**config.mk**
```make
export PLATFORM = ihp-sg13g2
export DESIGN_NAME = mem_stage
export DESIGN_NICKNAME = d
export VERILOG_FILES = /design/src/rtl/mem_stage.sv
export SDC_FILE = /design/constraint.sdc
export NUM_CORES = 1
export LEC_CHECK = 0
export BUFFER_PORTS_ARGS = -buffer_cell sg13g2_buf_2
export CORE_MARGIN = 30
export CORE_UTILIZATION = 47
export DETAILED_ROUTE_END_ITERATION = 6
export GPL_ROUTABILITY_DRIVEN = 0
export PLACE_DENSITY = 0.75
export RECOVER_POWER = 25
export SYNTH_ARGS = -nofsm -noshare
export SYNTH_HDL_FRONTEND = slang
export SYNTH_SLANG_ARGS = --single-unit
```
**constraint.sdc**
```tcl
create_clock -name clk -period 1.5 [get_ports clk]
set_input_delay 0 -clock clk [delete_from_list [all_inputs] [get_ports clk]]
set_output_delay 0 -clock clk [all_outputs]
set_load 0.01 [all_outputs]
```
**src/rtl/mem_stage.sv**
```systemverilog
// Memory stage: retires ALU results and runs LW/LBU/SW/SB accesses on the data-memory port.
// Latency: 1 cycle for non-memory/misaligned ops, >= 2 cycles for memory ops (ack or timeout).
// Backpressure: ex_ready_o low while a memory access is outstanding; writeback has none.
module mem_stage #(
    parameter int unsigned TIMEOUT_CYCLES = 255
) (
    input  logic        clk,
    input  logic        n_reset,
    input  logic        ex_valid_i,
    output logic        ex_ready_o,
    input  logic [2:0]  ex_mem_op_i,
    input  logic [31:0] ex_result_i,
    input  logic [31:0] ex_addr_i,
    input  logic        ex_we_i,
    input  logic [4:0]  ex_reg_i,
    output logic        dmem_req_o,
    output logic        dmem_we_o,
    output logic [31:0] dmem_addr_o,
    output logic [3:0]  dmem_be_o,
    output logic [31:0] dmem_wdata_o,
    input  logic        dmem_ack_i,
    input  logic [31:0] dmem_rdata_i,
    output logic        wb_valid_o,
    output logic        wb_we_o,
    output logic [4:0]  wb_reg_o,
    output logic [31:0] wb_data_o,
    output logic        wb_err_o
);

    localparam logic [2:0]  OP_LW    = 3'd1;
    localparam logic [2:0]  OP_LBU   = 3'd2;
    localparam logic [2:0]  OP_SW    = 3'd3;
    localparam logic [2:0]  OP_SB    = 3'd4;
    // Last timer value before expiry; the abort edge is the one that would make the timer hit TIMEOUT_CYCLES.
    localparam logic [15:0] TMO_LAST = 16'(TIMEOUT_CYCLES - 1);

    typedef enum logic {S_IDLE = 1'b0, S_ACCESS = 1'b1} state_t;

    state_t      state_q, state_d;
    logic [15:0] timer_q, timer_d;
    logic [2:0]  op_q, op_d;
    logic [1:0]  lane_q, lane_d;
    logic        rwe_q, rwe_d;
    logic [4:0]  rreg_q, rreg_d;
    logic        req_q, req_d;
    logic        dwe_q, dwe_d;
    logic [31:0] daddr_q, daddr_d;
    logic [3:0]  be_q, be_d;
    logic [31:0] wdata_q, wdata_d;
    logic        wbv_q, wbv_d;
    logic        wbwe_q, wbwe_d;
    logic [4:0]  wbreg_q, wbreg_d;
    logic [31:0] wbdata_q, wbdata_d;
    logic        wberr_q, wberr_d;

    logic        accept;
    logic        is_mem;
    logic        is_word;
    logic        misaligned;
    logic        ack_now;
    logic        timeout_now;
    logic        load_q;
    logic [7:0]  lane_byte;

    assign accept      = ex_valid_i && (state_q == S_IDLE);
    assign is_mem      = (ex_mem_op_i >= OP_LW) && (ex_mem_op_i <= OP_SB);
    assign is_word     = (ex_mem_op_i == OP_LW) || (ex_mem_op_i == OP_SW);
    assign misaligned  = is_word && (ex_addr_i[1:0] != 2'b00);
    assign ack_now     = (state_q == S_ACCESS) && dmem_ack_i;
    assign timeout_now = (state_q == S_ACCESS) && !dmem_ack_i && (timer_q == TMO_LAST);
    assign load_q      = (op_q == OP_LW) || (op_q == OP_LBU);

    // State register; reset mid-access discards the in-flight instruction.
    always_ff @(posedge clk or negedge n_reset) begin
        if (!n_reset) begin
            state_q <= S_IDLE;
        end else begin
            state_q <= state_d;
        end
    end

    // Next state: legal memory ops enter ACCESS, ack or expiry returns to IDLE.
    always_comb begin
        state_d = state_q;
        case (state_q)
            S_IDLE:   if (accept && is_mem && !misaligned) state_d = S_ACCESS;
            S_ACCESS: if (dmem_ack_i || (timer_q == TMO_LAST)) state_d = S_IDLE;
            default:  state_d = S_IDLE;
        endcase
    end

    // Upstream handshake depends on state only.
    always_comb begin
        ex_ready_o = (state_q == S_IDLE);
    end

    // Little-endian byte lane selection for LBU.
    always_comb begin
        lane_byte = dmem_rdata_i[7:0];
        case (lane_q)
            2'd0: lane_byte = dmem_rdata_i[7:0];
            2'd1: lane_byte = dmem_rdata_i[15:8];
            2'd2: lane_byte = dmem_rdata_i[23:16];
            2'd3: lane_byte = dmem_rdata_i[31:24];
            default: lane_byte = dmem_rdata_i[7:0];
        endcase
    end

    // Datapath next-state: request setup on accept, retirement on ack/expiry/non-memory op.
    always_comb begin
        timer_d  = timer_q;
        op_d     = op_q;
        lane_d   = lane_q;
        rwe_d    = rwe_q;
        rreg_d   = rreg_q;
        req_d    = req_q;
        dwe_d    = dwe_q;
        daddr_d  = daddr_q;
        be_d     = be_q;
        wdata_d  = wdata_q;
        wbv_d    = 1'b0;
        wbwe_d   = wbwe_q;
        wbreg_d  = wbreg_q;
        wbdata_d = wbdata_q;
        wberr_d  = wberr_q;
        if (accept) begin
            if (!is_mem) begin
                wbv_d    = 1'b1;
                wbwe_d   = ex_we_i;
                wbreg_d  = ex_reg_i;
                wbdata_d = ex_result_i;
                wberr_d  = 1'b0;
            end else if (misaligned) begin
                wbv_d    = 1'b1;
                wbwe_d   = 1'b0;
                wbreg_d  = ex_reg_i;
                wbdata_d = 32'd0;
                wberr_d  = 1'b1;
            end else begin
                req_d   = 1'b1;
                daddr_d = {ex_addr_i[31:2], 2'b00};
                be_d    = is_word ? 4'b1111 : (4'b0001 << ex_addr_i[1:0]);
                dwe_d   = (ex_mem_op_i == OP_SW) || (ex_mem_op_i == OP_SB);
                if (ex_mem_op_i == OP_SW) begin
                    wdata_d = ex_result_i;
                end else if (ex_mem_op_i == OP_SB) begin
                    wdata_d = {4{ex_result_i[7:0]}};
                end else begin
                    wdata_d = 32'd0;
                end
                op_d    = ex_mem_op_i;
                lane_d  = ex_addr_i[1:0];
                rwe_d   = ex_we_i;
                rreg_d  = ex_reg_i;
                timer_d = 16'd0;
            end
        end else if (ack_now) begin
            req_d   = 1'b0;
            wbv_d   = 1'b1;
            wberr_d = 1'b0;
            wbreg_d = rreg_q;
            wbwe_d  = load_q ? rwe_q : 1'b0;
            if (op_q == OP_LW) begin
                wbdata_d = dmem_rdata_i;
            end else if (op_q == OP_LBU) begin
                wbdata_d = {24'd0, lane_byte};
            end else begin
                wbdata_d = 32'd0;
            end
        end else if (timeout_now) begin
            req_d    = 1'b0;
            wbv_d    = 1'b1;
            wberr_d  = 1'b1;
            wbwe_d   = 1'b0;
            wbreg_d  = rreg_q;
            wbdata_d = 32'd0;
        end else if (state_q == S_ACCESS) begin
            timer_d = timer_q + 16'd1;
        end
    end

    // Datapath registers.
    always_ff @(posedge clk or negedge n_reset) begin
        if (!n_reset) begin
            timer_q  <= 16'd0;
            op_q     <= 3'd0;
            lane_q   <= 2'd0;
            rwe_q    <= 1'b0;
            rreg_q   <= 5'd0;
            req_q    <= 1'b0;
            dwe_q    <= 1'b0;
            daddr_q  <= 32'd0;
            be_q     <= 4'd0;
            wdata_q  <= 32'd0;
            wbv_q    <= 1'b0;
            wbwe_q   <= 1'b0;
            wbreg_q  <= 5'd0;
            wbdata_q <= 32'd0;
            wberr_q  <= 1'b0;
        end else begin
            timer_q  <= timer_d;
            op_q     <= op_d;
            lane_q   <= lane_d;
            rwe_q    <= rwe_d;
            rreg_q   <= rreg_d;
            req_q    <= req_d;
            dwe_q    <= dwe_d;
            daddr_q  <= daddr_d;
            be_q     <= be_d;
            wdata_q  <= wdata_d;
            wbv_q    <= wbv_d;
            wbwe_q   <= wbwe_d;
            wbreg_q  <= wbreg_d;
            wbdata_q <= wbdata_d;
            wberr_q  <= wberr_d;
        end
    end

    assign dmem_req_o   = req_q;
    assign dmem_we_o    = dwe_q;
    assign dmem_addr_o  = daddr_q;
    assign dmem_be_o    = be_q;
    assign dmem_wdata_o = wdata_q;
    assign wb_valid_o   = wbv_q;
    assign wb_we_o      = wbwe_q;
    assign wb_reg_o     = wbreg_q;
    assign wb_data_o    = wbdata_q;
    assign wb_err_o     = wberr_q;

endmodule

```
==> results of run 1 <==
-- power groups by stage --
stage	logic [W]	clock network, W	registers [W]
global placement	0.00217	0	0.00651
global route	0.00264	0.00474	0.00660
floorplan	0.000952	0	0.00659
finish	0.00245	0.00455	0.00654
detailed placement	0.00220	0	0.00653
CTS	0.00240	0.00453	0.00650
-- worst max-delay path: cells and delay by family --
| kind | cells | cell delay (ns) |
|---|---|---|
| AOI/OAI and AO/OA | 2 | 0.21 |
| buffers and inverters | 5 | 1.15 |
| and+or+nand+nor | 2 | 0.34 |
-- cell families (layout without fill, tap and decap cells) --
logic type      count (synthesis)  count (layout)  share of synthesized area [%]
buf+inv                        99             534                          6.000
compound gates                143             143                          12.65
other cells                     1               2                        0.06400
simple gates                  164             164                          12.48
mux                            54              54                          8.640
flops                         136             136                          58.75
xor+xnor                       11              11                          1.408
-- final timing paths --
path                               endpoint             start
max                        dmem_wdata_o[14]    ex_mem_op_i[0]
min                        dmem_wdata_o[25]        ex_valid_i
max reg2reg                     timer_q[15]           state_q
min reg2reg                dmem_wdata_o[20]  dmem_wdata_o[20]
max in group asynchronous  dmem_wdata_o[22]           n_reset
min in group asynchronous   dmem_addr_o[19]           n_reset
-- stage by stage --
step           std cells  hold slack, ns
2_1_floorplan        609         0.09557
5_1_grt             1044          0.1043
4_1_cts             1043         0.06508
3_3_place_gp         868          0.1685
3_5_place_dp         868          0.1703
6_report            1044          0.1109
-- sequential cells by signal, indices dropped and copies added (netlist names) --
| signal | count |
|---|---|
| dmem_addr_o | 30 |
| dmem_be_o | 4 |
| dmem_req_o | 1 |
| dmem_wdata_o | 32 |
| dmem_we_o | 1 |
| lane_q | 2 |
| op_q | 3 |
| rreg_q | 5 |
| rwe_q | 1 |
| state_q | 1 |
| timer_q | 16 |
| wb_data_o | 32 |
| wb_err_o | 1 |
| wb_reg_o | 5 |
| wb_valid_o | 1 |
| wb_we_o | 1 |
-- layout by cell type, fill, tap and decap left out, types with 5 or more instances in the layout --
| master | count |
|---|---|
| sg13g2_buf_2 | 197 |
| sg13g2_dfrbpq_1 | 136 |
| sg13g2_dlygate4sd3_1 | 118 |
| sg13g2_buf_1 | 104 |
| sg13g2_o21ai_1 | 74 |
| sg13g2_inv_1 | 63 |
| sg13g2_a22oi_1 | 57 |
| sg13g2_mux2_1 | 54 |
| sg13g2_nand2_1 | 52 |
| sg13g2_buf_8 | 34 |
| sg13g2_nand3_1 | 33 |
| sg13g2_nor2_1 | 24 |
| sg13g2_buf_16 | 16 |
| sg13g2_nand2b_1 | 12 |
| sg13g2_nor4_1 | 10 |
| sg13g2_xnor2_1 | 10 |
| sg13g2_nor3_1 | 9 |
| sg13g2_a221oi_1 | 6 |
| sg13g2_a21oi_1 | 5 |
-- layer usage --
layer	global-route usage, %	part of all wire (%)	vias to the layer above
Metal1	-	-	3107
Metal2	28.24	51	3150
Metal5	0	0.11	-
Metal3	14.28	38	418
Metal4	2.216	11	6
-- layout make-up --
type | count | area (µm²)
fillers | 980 | 6975
clock inverters | 8 | 43.55
clock buffers | 49 | 1504
flip-flops and latches | 136 | 6662
inverters | 56 | 310.3
repair buffers | 421 | 4507
tie cells | 2 | 14.52
multi-input cells | 372 | 4012
-- what timing repair did --
item / 4_1_cts / 5_1_grt
hold buffers: 118 / 0
setup buffers: 0 / 1
hold endpoints to repair: 118 / 0
gates resized for setup: 0 / 7
setup endpoints to repair: 0 / 17
==> impl_summary.txt, run 1 <==
----------------------------------------------------
[Status]
  Run status ... complete, but fails checks
  Violated checks ... fanout limit

[Synthesis]
  Synthesized netlist cell count ... 608
  Flop and latch count out of synthesis ... 136
  Post-Syn Area per Cell ... 18.65 µm²
  Ranking of synthesized cells by area ... sg13g2_dfrbpq_1, sg13g2_mux2_1, sg13g2_o21ai_1
  Post-synthesis instance area ... 0.01134 mm²
  Top FF cell, synth ... sg13g2_dfrbpq_1
  Fraction of post-synthesis cell area in the top cell type by area ... 58.75%
  Synth area leader ... sg13g2_dfrbpq_1
  Top cells by instance count after synthesis ... sg13g2_dfrbpq_1, sg13g2_o21ai_1, sg13g2_a22oi_1
  Number of synthesis warnings ... 1
  Synth unique cells ... 33
  Sequential share of the synthesized area ... 58.75%
  Dominant cell by count in the synthesized netlist ... sg13g2_dfrbpq_1

[Detailed routing]
  Routed Metal2 length ... 19,540 µm
  Routed length on Metal3 ... 14,330 µm
  Number of design rule violations left after detail routing ... 0
  Routed wire length per instance ... 36.47 µm
  Pre-Repair DR Iteration Count ... 4
  Number of antenna-violating nets in the routed design ... 0
  DRT Wirelength ... 38,080 µm
  Drt via density ... 6.399
  Via count ... 6,681
  Routed length on Metal4 ... 4158 µm
  Detailed Route Iter0 Violations ... 554

[Place]
  Area post-placement ... 0.01362 mm²
  Input/output buffers ... 217
  Sum of net half-perimeters after detailed placement ... 25,550 µm
  Place WS ... 0.1202 ns

[Layout]
  Summed area of non-filler cells in the final layout ... 0.01705 mm²
  Layout-stage area growth over the synthesis result ... 50.36%
  Number of nets in the layout ... 1,147
  Share of final-layout standard cells stronger than drive strength 1 ... 24.52%
  Count of inserted antenna diode cells ... 0
  Post-Route Utilization ... 70.97%

[CTS]
  TritonCTS clock tree ... built
  Clk pin slew, worst setup/hold paths ... 0.02 ns
  Root buffer cell ... sg13g2_buf_8
  Worst-Skew Late Latency ... 0.37 ns
  Clock buffer count from CTS ... 49
  H-tree levels ... 5
  Deepest clock path buffer count ... 3
  TritonCTS Sinks ... 136

[Power and ir drop]
  Portion of total power attributed to combinational logic ... 18.1%
  Fraction of power consumed by the clock network ... 33.6%
  Max VDD drop ... 7.611 mV
  Share of power burned in registers ... 48.3%
  Switching Share ... 22.52%
  Switching power ... 0.003049 W
  Power density relative to cell area ... 793.7 mW/mm²
  Internal Pwr Total ... 0.01049 W
  PnR Total Power ... 0.01354 W
  Static leakage ... 608.4 nW

[Die]
  Area of the core ... 0.02403 mm²
  Number of well taps ... 0
  Area of the die ... 0.04637 mm²
  Initial core utilization ... 47.20%
  Die Width ... 215.3 µm
  Die span in y ... 215.3 µm
  I/O pin cnt ... 220
  Floorplan row count ... 41

[Setup path]
  Crit-path cells ... dlygate4sd3_1, buf_2, nor2b_2, and2_2, buf_4, buf_2, a22oi_1, dlygate4sd3_1, o21ai_1
  Critical Path Sink Type ... register
  Type of origin of the critical path ... input pin
  Flop2flop setup slack ... 0.10 ns
  WP data arrival ... 1.70 ns
  Number of cells on the worst reg-to-reg path ... 6
  Category of the most critical setup path ... input pin to register
  Cell at the slowest stage of the critical path ... sg13g2_dlygate4sd3_1
  Critical Path RT ... 1.72 ns
  Crit-path max FO ... 8
  Slowest stage delay, CP ... 0.41 ns

[STA]
  Maximum frequency from static timing analysis ... 677.3 MHz
  Worst path setup slack after routing ... 0.02353 ns
  Pins over their fanout limit ... 1
  RSZ-0062 raised after global routing ... false
  Headroom to the max-slew limit ... 80.51%
  Number of slew-limit violations in the final report ... 0
  Final hold vios ... 0
  Clock period minus final worst setup slack ... 1.476 ns
  Setup-violating endpoint count in the final report ... 0
  Portion of the clock cycle consumed by the worst path in the final layout ... 98.43%
  Pin slew with the least headroom to its limit ... 0.4886 ns
  Setup TNS Final ... 0 ns
  Worst clock skew ... 0.007655 ns

[Min path]
  Instance count along the most critical hold path ... 5
  Class of the worst hold path ... input pin to register

[GRT]
  Vias in the first global route ... 6,581
  Overall Global Routing Usage ... 10.73%
  Total congestion overflow ... 0
  First-pass GRT wire length ... 53,340 µm
  Largest net degree at the start of global routing ... 17
  Number of antenna violations at the first check in global routing ... 0

[Flow run]
  Count of max-cap constraint violations ... 0

----------------------------------------------------
No activity file was read; power rests on OpenSTA's default activity.
==> run 2, diff against run 1 <==
CAP_MARGIN = 15   (was not set)
HOLD_SLACK_MARGIN = 0.15   (was not set)
==> impl_summary.txt, run 2 (synthesized netlist as in run 1, its figures left out) <==
----------------------------------------------------
[Die]
  Die Width ... 215.3 µm (unchanged)
  Initial core utilization ... 47.20% (unchanged)
  I/O pin cnt ... 220 (unchanged)
  Number of well taps ... 0 (unchanged)
  Area of the core ... 0.02403 mm² (unchanged)
  Floorplan row count ... 41 (unchanged)
  Die span in y ... 215.3 µm (unchanged)
  Area of the die ... 0.04637 mm² (unchanged)

[GRT]
  Vias in the first global route ... 6,602 (was 6,581)
  First-pass GRT wire length ... 53,100 µm (was 53,340 µm)
  Overall Global Routing Usage ... 10.66% (was 10.73%)
  Largest net degree at the start of global routing ... 17 (unchanged)
  Number of antenna violations at the first check in global routing ... 0 (unchanged)
  Total congestion overflow ... 0 (unchanged)

[Layout]
  Number of nets in the layout ... 1,150 (was 1,147)
  Share of final-layout standard cells stronger than drive strength 1 ... 24.74% (was 24.52%)
  Most frequent standard cell in the layout excluding fill and tap cells ... sg13g2_buf_2 (unchanged)
  Most used cells in the layout excluding fill and tap cells ... sg13g2_buf_2, sg13g2_dfrbpq_1, sg13g2_dlygate4sd3_1 (unchanged)
  Multi-input combinational cell area ... 0.004015 mm² (was 0.004012 mm²)
  Count of inserted antenna diode cells ... 0 (unchanged)
  Layout-stage area growth over the synthesis result ... 50.86% (was 50.36%)
  Storage cell area ... 0.006662 mm² (unchanged)
  Fillcell total ... 974 (was 980)

[Setup path]
  Category of the most critical setup path ... input pin to register (unchanged)
  Crit-path max FO ... 8 (unchanged)
  Slowest stage delay, CP ... 0.40 ns (was 0.41 ns)
  Critical Path Sink Type ... register (unchanged)
  Critical Path RT ... 1.72 ns (about the same)
  Cell at the slowest stage of the critical path ... sg13g2_dlygate4sd3_1 (unchanged)
  Crit-path cells ... dlygate4sd3_1, buf_2, nor2b_2, and2_2, buf_2, buf_4, a22oi_1, dlygate4sd3_1, o21ai_1 (was dlygate4sd3_1, buf_2, nor2b_2, and2_2, buf_4, buf_2, a22oi_1, dlygate4sd3_1, o21ai_1)
  WP data arrival ... 1.71 ns (was 1.70 ns)
  Type of origin of the critical path ... input pin (unchanged)

[Detailed routing]
  Routed length on Metal3 ... 14,660 µm (was 14,330 µm)
  Detailed Route Iter0 Violations ... 581 (was 554)
  Via count ... 6,789 (was 6,681)
  Number of antenna-violating nets in the routed design ... 0 (unchanged)
  Number of design rule violations left after detail routing ... 0 (unchanged)
  Pre-Repair DR Iteration Count ... 4 (unchanged)
  Drt via density ... 6.484 (was 6.399)
  Routed length on Metal4 ... 4243 µm (was 4158 µm)
  Topmost layer with routed signal wires ... Metal5 (unchanged)
  Routed Metal2 length ... 19,080 µm (was 19,540 µm)
  DRT Wirelength ... 38,030 µm (was 38,080 µm)
  Routed wire length per instance ... 36.32 µm (was 36.47 µm)

[STA]
  Number of slew-limit violations in the final report ... 0 (unchanged)
  Setup TNS Final ... 0 ns (unchanged)
  Portion of the clock cycle consumed by the worst path in the final layout ... 99.44% (was 98.43%)
  Worst clock skew ... 0.006092 ns (was 0.007655 ns)
  Pins over their fanout limit ... 1 (unchanged)
  Maximum frequency from static timing analysis ... 670.4 MHz (was 677.3 MHz)
  Clock period minus final worst setup slack ... 1.492 ns (was 1.476 ns)
  RSZ-0062 raised after global routing ... false (unchanged)
  Final hold vios ... 0 (unchanged)
  Setup-violating endpoint count in the final report ... 0 (unchanged)
  Fin Hold WS ... 0.1776 ns (was 0.1109 ns)
  Headroom to the max-slew limit ... 80.67% (was 80.51%)
  Pin slew with the least headroom to its limit ... 0.4848 ns (was 0.4886 ns)

[Power and ir drop]
  Static leakage ... 607.5 nW (was 608.4 nW)
  Max VDD drop ... 9.490 mV (was 7.611 mV)
  Power density relative to cell area ... 788.9 mW/mm² (was 793.7 mW/mm²)

[CTS]
  TritonCTS clock tree ... built (unchanged)
  H-tree levels ... 5 (unchanged)
  Deepest clock path buffer count ... 3 (unchanged)
  Worst-Skew Late Latency ... 0.37 ns (about the same)
  TritonCTS Sinks ... 136 (unchanged)
  Clk pin slew, worst setup/hold paths ... 0.03 ns (was 0.02 ns)
  Clock buffer count from CTS ... 49 (unchanged)
  Root buffer cell ... sg13g2_buf_8 (unchanged)

[Status]
  Run status ... complete, but fails checks (unchanged)
  Violated checks ... fanout limit (unchanged)

[Place]
  Sum of net half-perimeters after detailed placement ... 25,550 µm (unchanged)
  Input/output buffers ... 217 (unchanged)

[Min path]
  Class of the worst hold path ... input pin to register (unchanged)

[Flow run]
  Count of max-cap constraint violations ... 0 (unchanged)

----------------------------------------------------
[run 2: cell types whose count changed in the layout (fill, tap and decap cells not counted), sizes merged]
cell | before | now
dlygate4sd3 | 118 | 121
[run 2: per-stage QoR]
step           util [%]  area [µm²]  setup slack, ns  cells  power (W)
2_1_floorplan         -       11350           0.2296    609   0.007545
3_3_place_gp      56.68       13620           0.1486    868   0.008683
3_5_place_dp      56.68       13620           0.1202    868   0.008729
4_1_cts           71.34       17140          0.07555   1046    0.01344
5_1_grt           71.21       17110          0.01033   1047    0.01395
6_report          71.21       17110         0.008326   1047    0.01350
[run 2: report_power, final]
group	internal, W	total [W]	switching [W]
Clock	0.00317	0.00454	0.00137
Combinational	0.00116	0.00243	0.00126
Sequential	0.00615	0.00653	0.000380
[run 2: worst paths after layout]
kind / from / endpoint / slack [ns] / depth (start not counted)
max: ex_mem_op_i[0] / dmem_wdata_o[14] / 0.008 / 9
min: ex_reg_i[3] / rreg_q[3] / 0.18 / 4
max reg2reg: state_q / wb_data_o[5] / 0.15 / 7
min reg2reg: dmem_wdata_o[10] / dmem_wdata_o[10] / 0.28 / 2
max in group asynchronous: n_reset / wb_data_o[29] / 0.46 / 5
min in group asynchronous: n_reset / dmem_addr_o[19] / 0.29 / 2
[run 2: metal layers]
metal   vias up  global-route usage, %
Metal5        -                      0
Metal1     3109                      -
Metal3      458                  14.44
Metal2     3212                  27.98
Metal4       10                  1.948
[run 2: cell type report]
cell class,instances,share of cell area (%)
clock buffers,49,8.791
multi-input cells,372,23.47
clock inverters,8,0.2545
flip-flops and latches,136,38.94
repair buffers,424,26.65
inverters,56,1.813
tie cells,2,0.08484
[run 2: what timing repair did]
item / CTS / global route
setup buffers: 0 / 1
hold endpoints to repair: 144 / 0
hold buffers: 121 / 0
gates resized for setup: 0 / 10
endpoints found under the setup margin: 0 / 27
[run 2: critical path: cells and delay by family]
| kind | cells | cell delay, ns |
|---|---|---|
| AO/OA/AOI/OAI | 2 | 0.19 |
| buffers and inverters | 5 | 1.17 |
| AND/OR/NAND/NOR | 2 | 0.34 |
==> run 3, diff against run 2 <==
PLACE_DENSITY = 0.76   (was 0.75)
==> impl_summary.txt, run 3 (synthesized netlist as in run 1, its figures left out) <==
----------------------------------------------------
[Status]
  Run status ... complete, but fails checks (unchanged)
  Violated checks ... fanout limit (unchanged)

[Power and ir drop]
  Static leakage ... 607.6 nW (was 607.5 nW)
  PnR Total Power ... 0.01355 W (was 0.01350 W)
  Max VDD drop ... 13.11 mV (was 9.490 mV)
  Power density relative to cell area ... 790.0 mW/mm² (was 788.9 mW/mm²)

[Layout]
  Count of inserted antenna diode cells ... 0 (unchanged)
  Most used cells in the layout excluding fill and tap cells ... sg13g2_buf_2, sg13g2_dfrbpq_1, sg13g2_dlygate4sd3_1 (unchanged)
  Share of final-layout standard cells stronger than drive strength 1 ... 23.00% (was 24.74%)
  Fillcell total ... 972 (was 974)
  Layout-stage area growth over the synthesis result ... 51.18% (was 50.86%)
  Post-Route Utilization ... 71.36% (was 71.21%)
  Summed area of non-filler cells in the final layout ... 0.01715 mm² (was 0.01711 mm²)
  Storage cell area ... 0.006662 mm² (unchanged)
  Most frequent standard cell in the layout excluding fill and tap cells ... sg13g2_buf_2 (unchanged)
  Number of nets in the layout ... 1,155 (was 1,150)
  Post-route insts no fill ... 1,052 (was 1,047)
  Multi-input combinational cell area ... 0.003993 mm² (was 0.004015 mm²)

[Flow run]
  Count of max-cap constraint violations ... 0 (unchanged)

[STA]
  Worst clock skew ... 0.01323 ns (was 0.006092 ns)
  Maximum frequency from static timing analysis ... 667.2 MHz (was 670.4 MHz)
  Setup-violating endpoint count in the final report ... 0 (unchanged)
  Pins over their fanout limit ... 1 (unchanged)
  Clock period minus final worst setup slack ... 1.499 ns (was 1.492 ns)
  Pin slew with the least headroom to its limit ... 0.4564 ns (was 0.4848 ns)
  Setup TNS Final ... 0 ns (unchanged)
  Number of slew-limit violations in the final report ... 0 (unchanged)
  Final hold vios ... 0 (unchanged)
  Headroom to the max-slew limit ... 81.80% (was 80.67%)
  Portion of the clock cycle consumed by the worst path in the final layout ... 99.93% (was 99.44%)

[Min path]
  Class of the worst hold path ... input pin to register (unchanged)
  Worst Hold Endpoint ... rreg_q[0] (was rreg_q[3])
  Instance count along the most critical hold path ... 4 (unchanged)
  Startpoint of the worst hold path ... ex_reg_i[0] (was ex_reg_i[3])

[Setup path]
  Flop2flop setup slack ... 0.09 ns (was 0.15 ns)
  Critical Path RT ... 1.73 ns (was 1.72 ns)
  Worst R2R End ... wb_data_o[13] (was wb_data_o[5])
  Type of origin of the critical path ... input pin (unchanged)
  Crit-path cells ... dlygate4sd3_1, buf_2, inv_1, nor3_1, buf_2, buf_2, a22oi_1, dlygate4sd3_1, o21ai_1 (was dlygate4sd3_1, buf_2, nor2b_2, and2_2, buf_2, buf_4, a22oi_1, dlygate4sd3_1, o21ai_1)
  Critical Path Sink Type ... register (unchanged)
  Launching point of the worst reg2reg path ... state_q (unchanged)
  WP data arrival ... 1.73 ns (was 1.71 ns)
  Category of the most critical setup path ... input pin to register (unchanged)
  Family with the most delay on the worst path ... buffers and inverters (unchanged)
  Cell at the slowest stage of the critical path ... sg13g2_dlygate4sd3_1 (unchanged)
  Buffers and inverters on the worst path ... 6 (was 5)
  Cell repeated most along the worst path ... sg13g2_buf_2
  Slowest stage delay, CP ... 0.41 ns (was 0.40 ns)
  Number of cells on the worst reg-to-reg path ... 5 (was 7)
  Crit-path max FO ... 8 (unchanged)

[Die]
  Area of the core ... 0.02403 mm² (unchanged)
  Die Width ... 215.3 µm (unchanged)
  Area of the die ... 0.04637 mm² (unchanged)
  I/O pin cnt ... 220 (unchanged)
  Die span in y ... 215.3 µm (unchanged)
  Floorplan row count ... 41 (unchanged)
  Initial core utilization ... 47.20% (unchanged)
  Number of well taps ... 0 (unchanged)

[Detailed routing]
  DRT Wirelength ... 39,080 µm (was 38,030 µm)
  Drt via density ... 6.516 (was 6.484)
  Via count ... 6,855 (was 6,789)
  Number of design rule violations left after detail routing ... 0 (unchanged)
  Detailed Route Iter0 Violations ... 669 (was 581)
  Routed wire length per instance ... 37.15 µm (was 36.32 µm)
  Number of antenna-violating nets in the routed design ... 0 (unchanged)
  Pre-Repair DR Iteration Count ... 5 (was 4)

[GRT]
  Number of antenna violations at the first check in global routing ... 0 (unchanged)
  Vias in the first global route ... 6,647 (was 6,602)
  First-pass GRT wire length ... 54,050 µm (was 53,100 µm)
  Total congestion overflow ... 0 (unchanged)
  Largest net degree at the start of global routing ... 17 (unchanged)
  Overall Global Routing Usage ... 10.90% (was 10.66%)

[Place]
  Number of placed instances with taps included ... 869 (was 868)
  Input/output buffers ... 217 (unchanged)
  Sum of net half-perimeters after detailed placement ... 25,760 µm (was 25,550 µm)
  Area post-placement ... 0.01364 mm² (was 0.01362 mm²)

[CTS]
  TritonCTS Sinks ... 136 (unchanged)
  Worst-Skew Late Latency ... 0.38 ns (was 0.37 ns)
  Clk pin slew, worst setup/hold paths ... 0.02 ns (was 0.03 ns)
  Root buffer cell ... sg13g2_buf_8 (unchanged)
  Deepest clock path buffer count ... 3 (unchanged)
  TritonCTS clock tree ... built (unchanged)
  H-tree levels ... 5 (unchanged)
  Clock buffer count from CTS ... 49 (unchanged)

----------------------------------------------------
-- run 3: what timing repair did --
action                     4_1_cts  5_1_grt
setup buffers                    0        5
gates resized for setup          0        9
hold endpoints to repair       153        0
setup endpoints to repair        0       13
hold buffers                   121        0
-- run 3: per-stage QoR --
step | hold slack [ns] | setup WS [ns]
after floorplan | 0.09557 | 0.2296
after global placement | 0.1660 | 0.1588
after detailed placement | 0.1712 | 0.1090
after CTS | 0.1584 | 0.02612
after global routing | 0.1598 | -0.006810
final | 0.1752 | 0.001089
-- run 3: cell type report --
cell class / instances / share of cell area (%)
Timing Repair Buffer: 429 / 26.93
Clock buffer: 49 / 8.772
Multi-Input combinational cell: 372 / 23.29
Inverter: 56 / 1.810
Sequential cell: 136 / 38.86
Clock inverter: 8 / 0.2540
Tie cell: 2 / 0.08466
-- run 3: how the worst max path moves through the flow --
stage	depth (start not counted)	slack (ns)	startpoint	to
after floorplan	9	0.23	state_q	wb_data_o[4]
after global placement	8	0.16	timer_q[2]	wb_data_o[17]
after detailed placement	8	0.11	timer_q[2]	wb_data_o[31]
after CTS	9	0.03	ex_mem_op_i[0]	dmem_wdata_o[13]
after global routing	9	-0.007	ex_mem_op_i[2]	dmem_wdata_o[21]
final	9	0.001	ex_mem_op_i[2]	dmem_wdata_o[21]
-- run 3: metal layers --
metal	track usage, %	share of wire (%)	wire length [µm]	vias to the layer above
Metal1	-	-	-	3114
Metal2	28.99	51	19860	3214
Metal3	14.21	37	14630	512
Metal4	2.312	12	4524	15
Metal5	0	0.18	72	-
-- run 3: tightest hold or removal path: cells and delay by family --
family	cells	cell delay [ns]
AO/OA/AOI/OAI	1	0.04
buffers and inverters	2	0.44
AND/OR/NAND/NOR	1	0.03
-- run 3: power by group --
group / internal, W / switching [W]
combinational: 0.00116 / 0.00129
sequential: 0.00615 / 0.000370
clock: 0.00318 / 0.00140
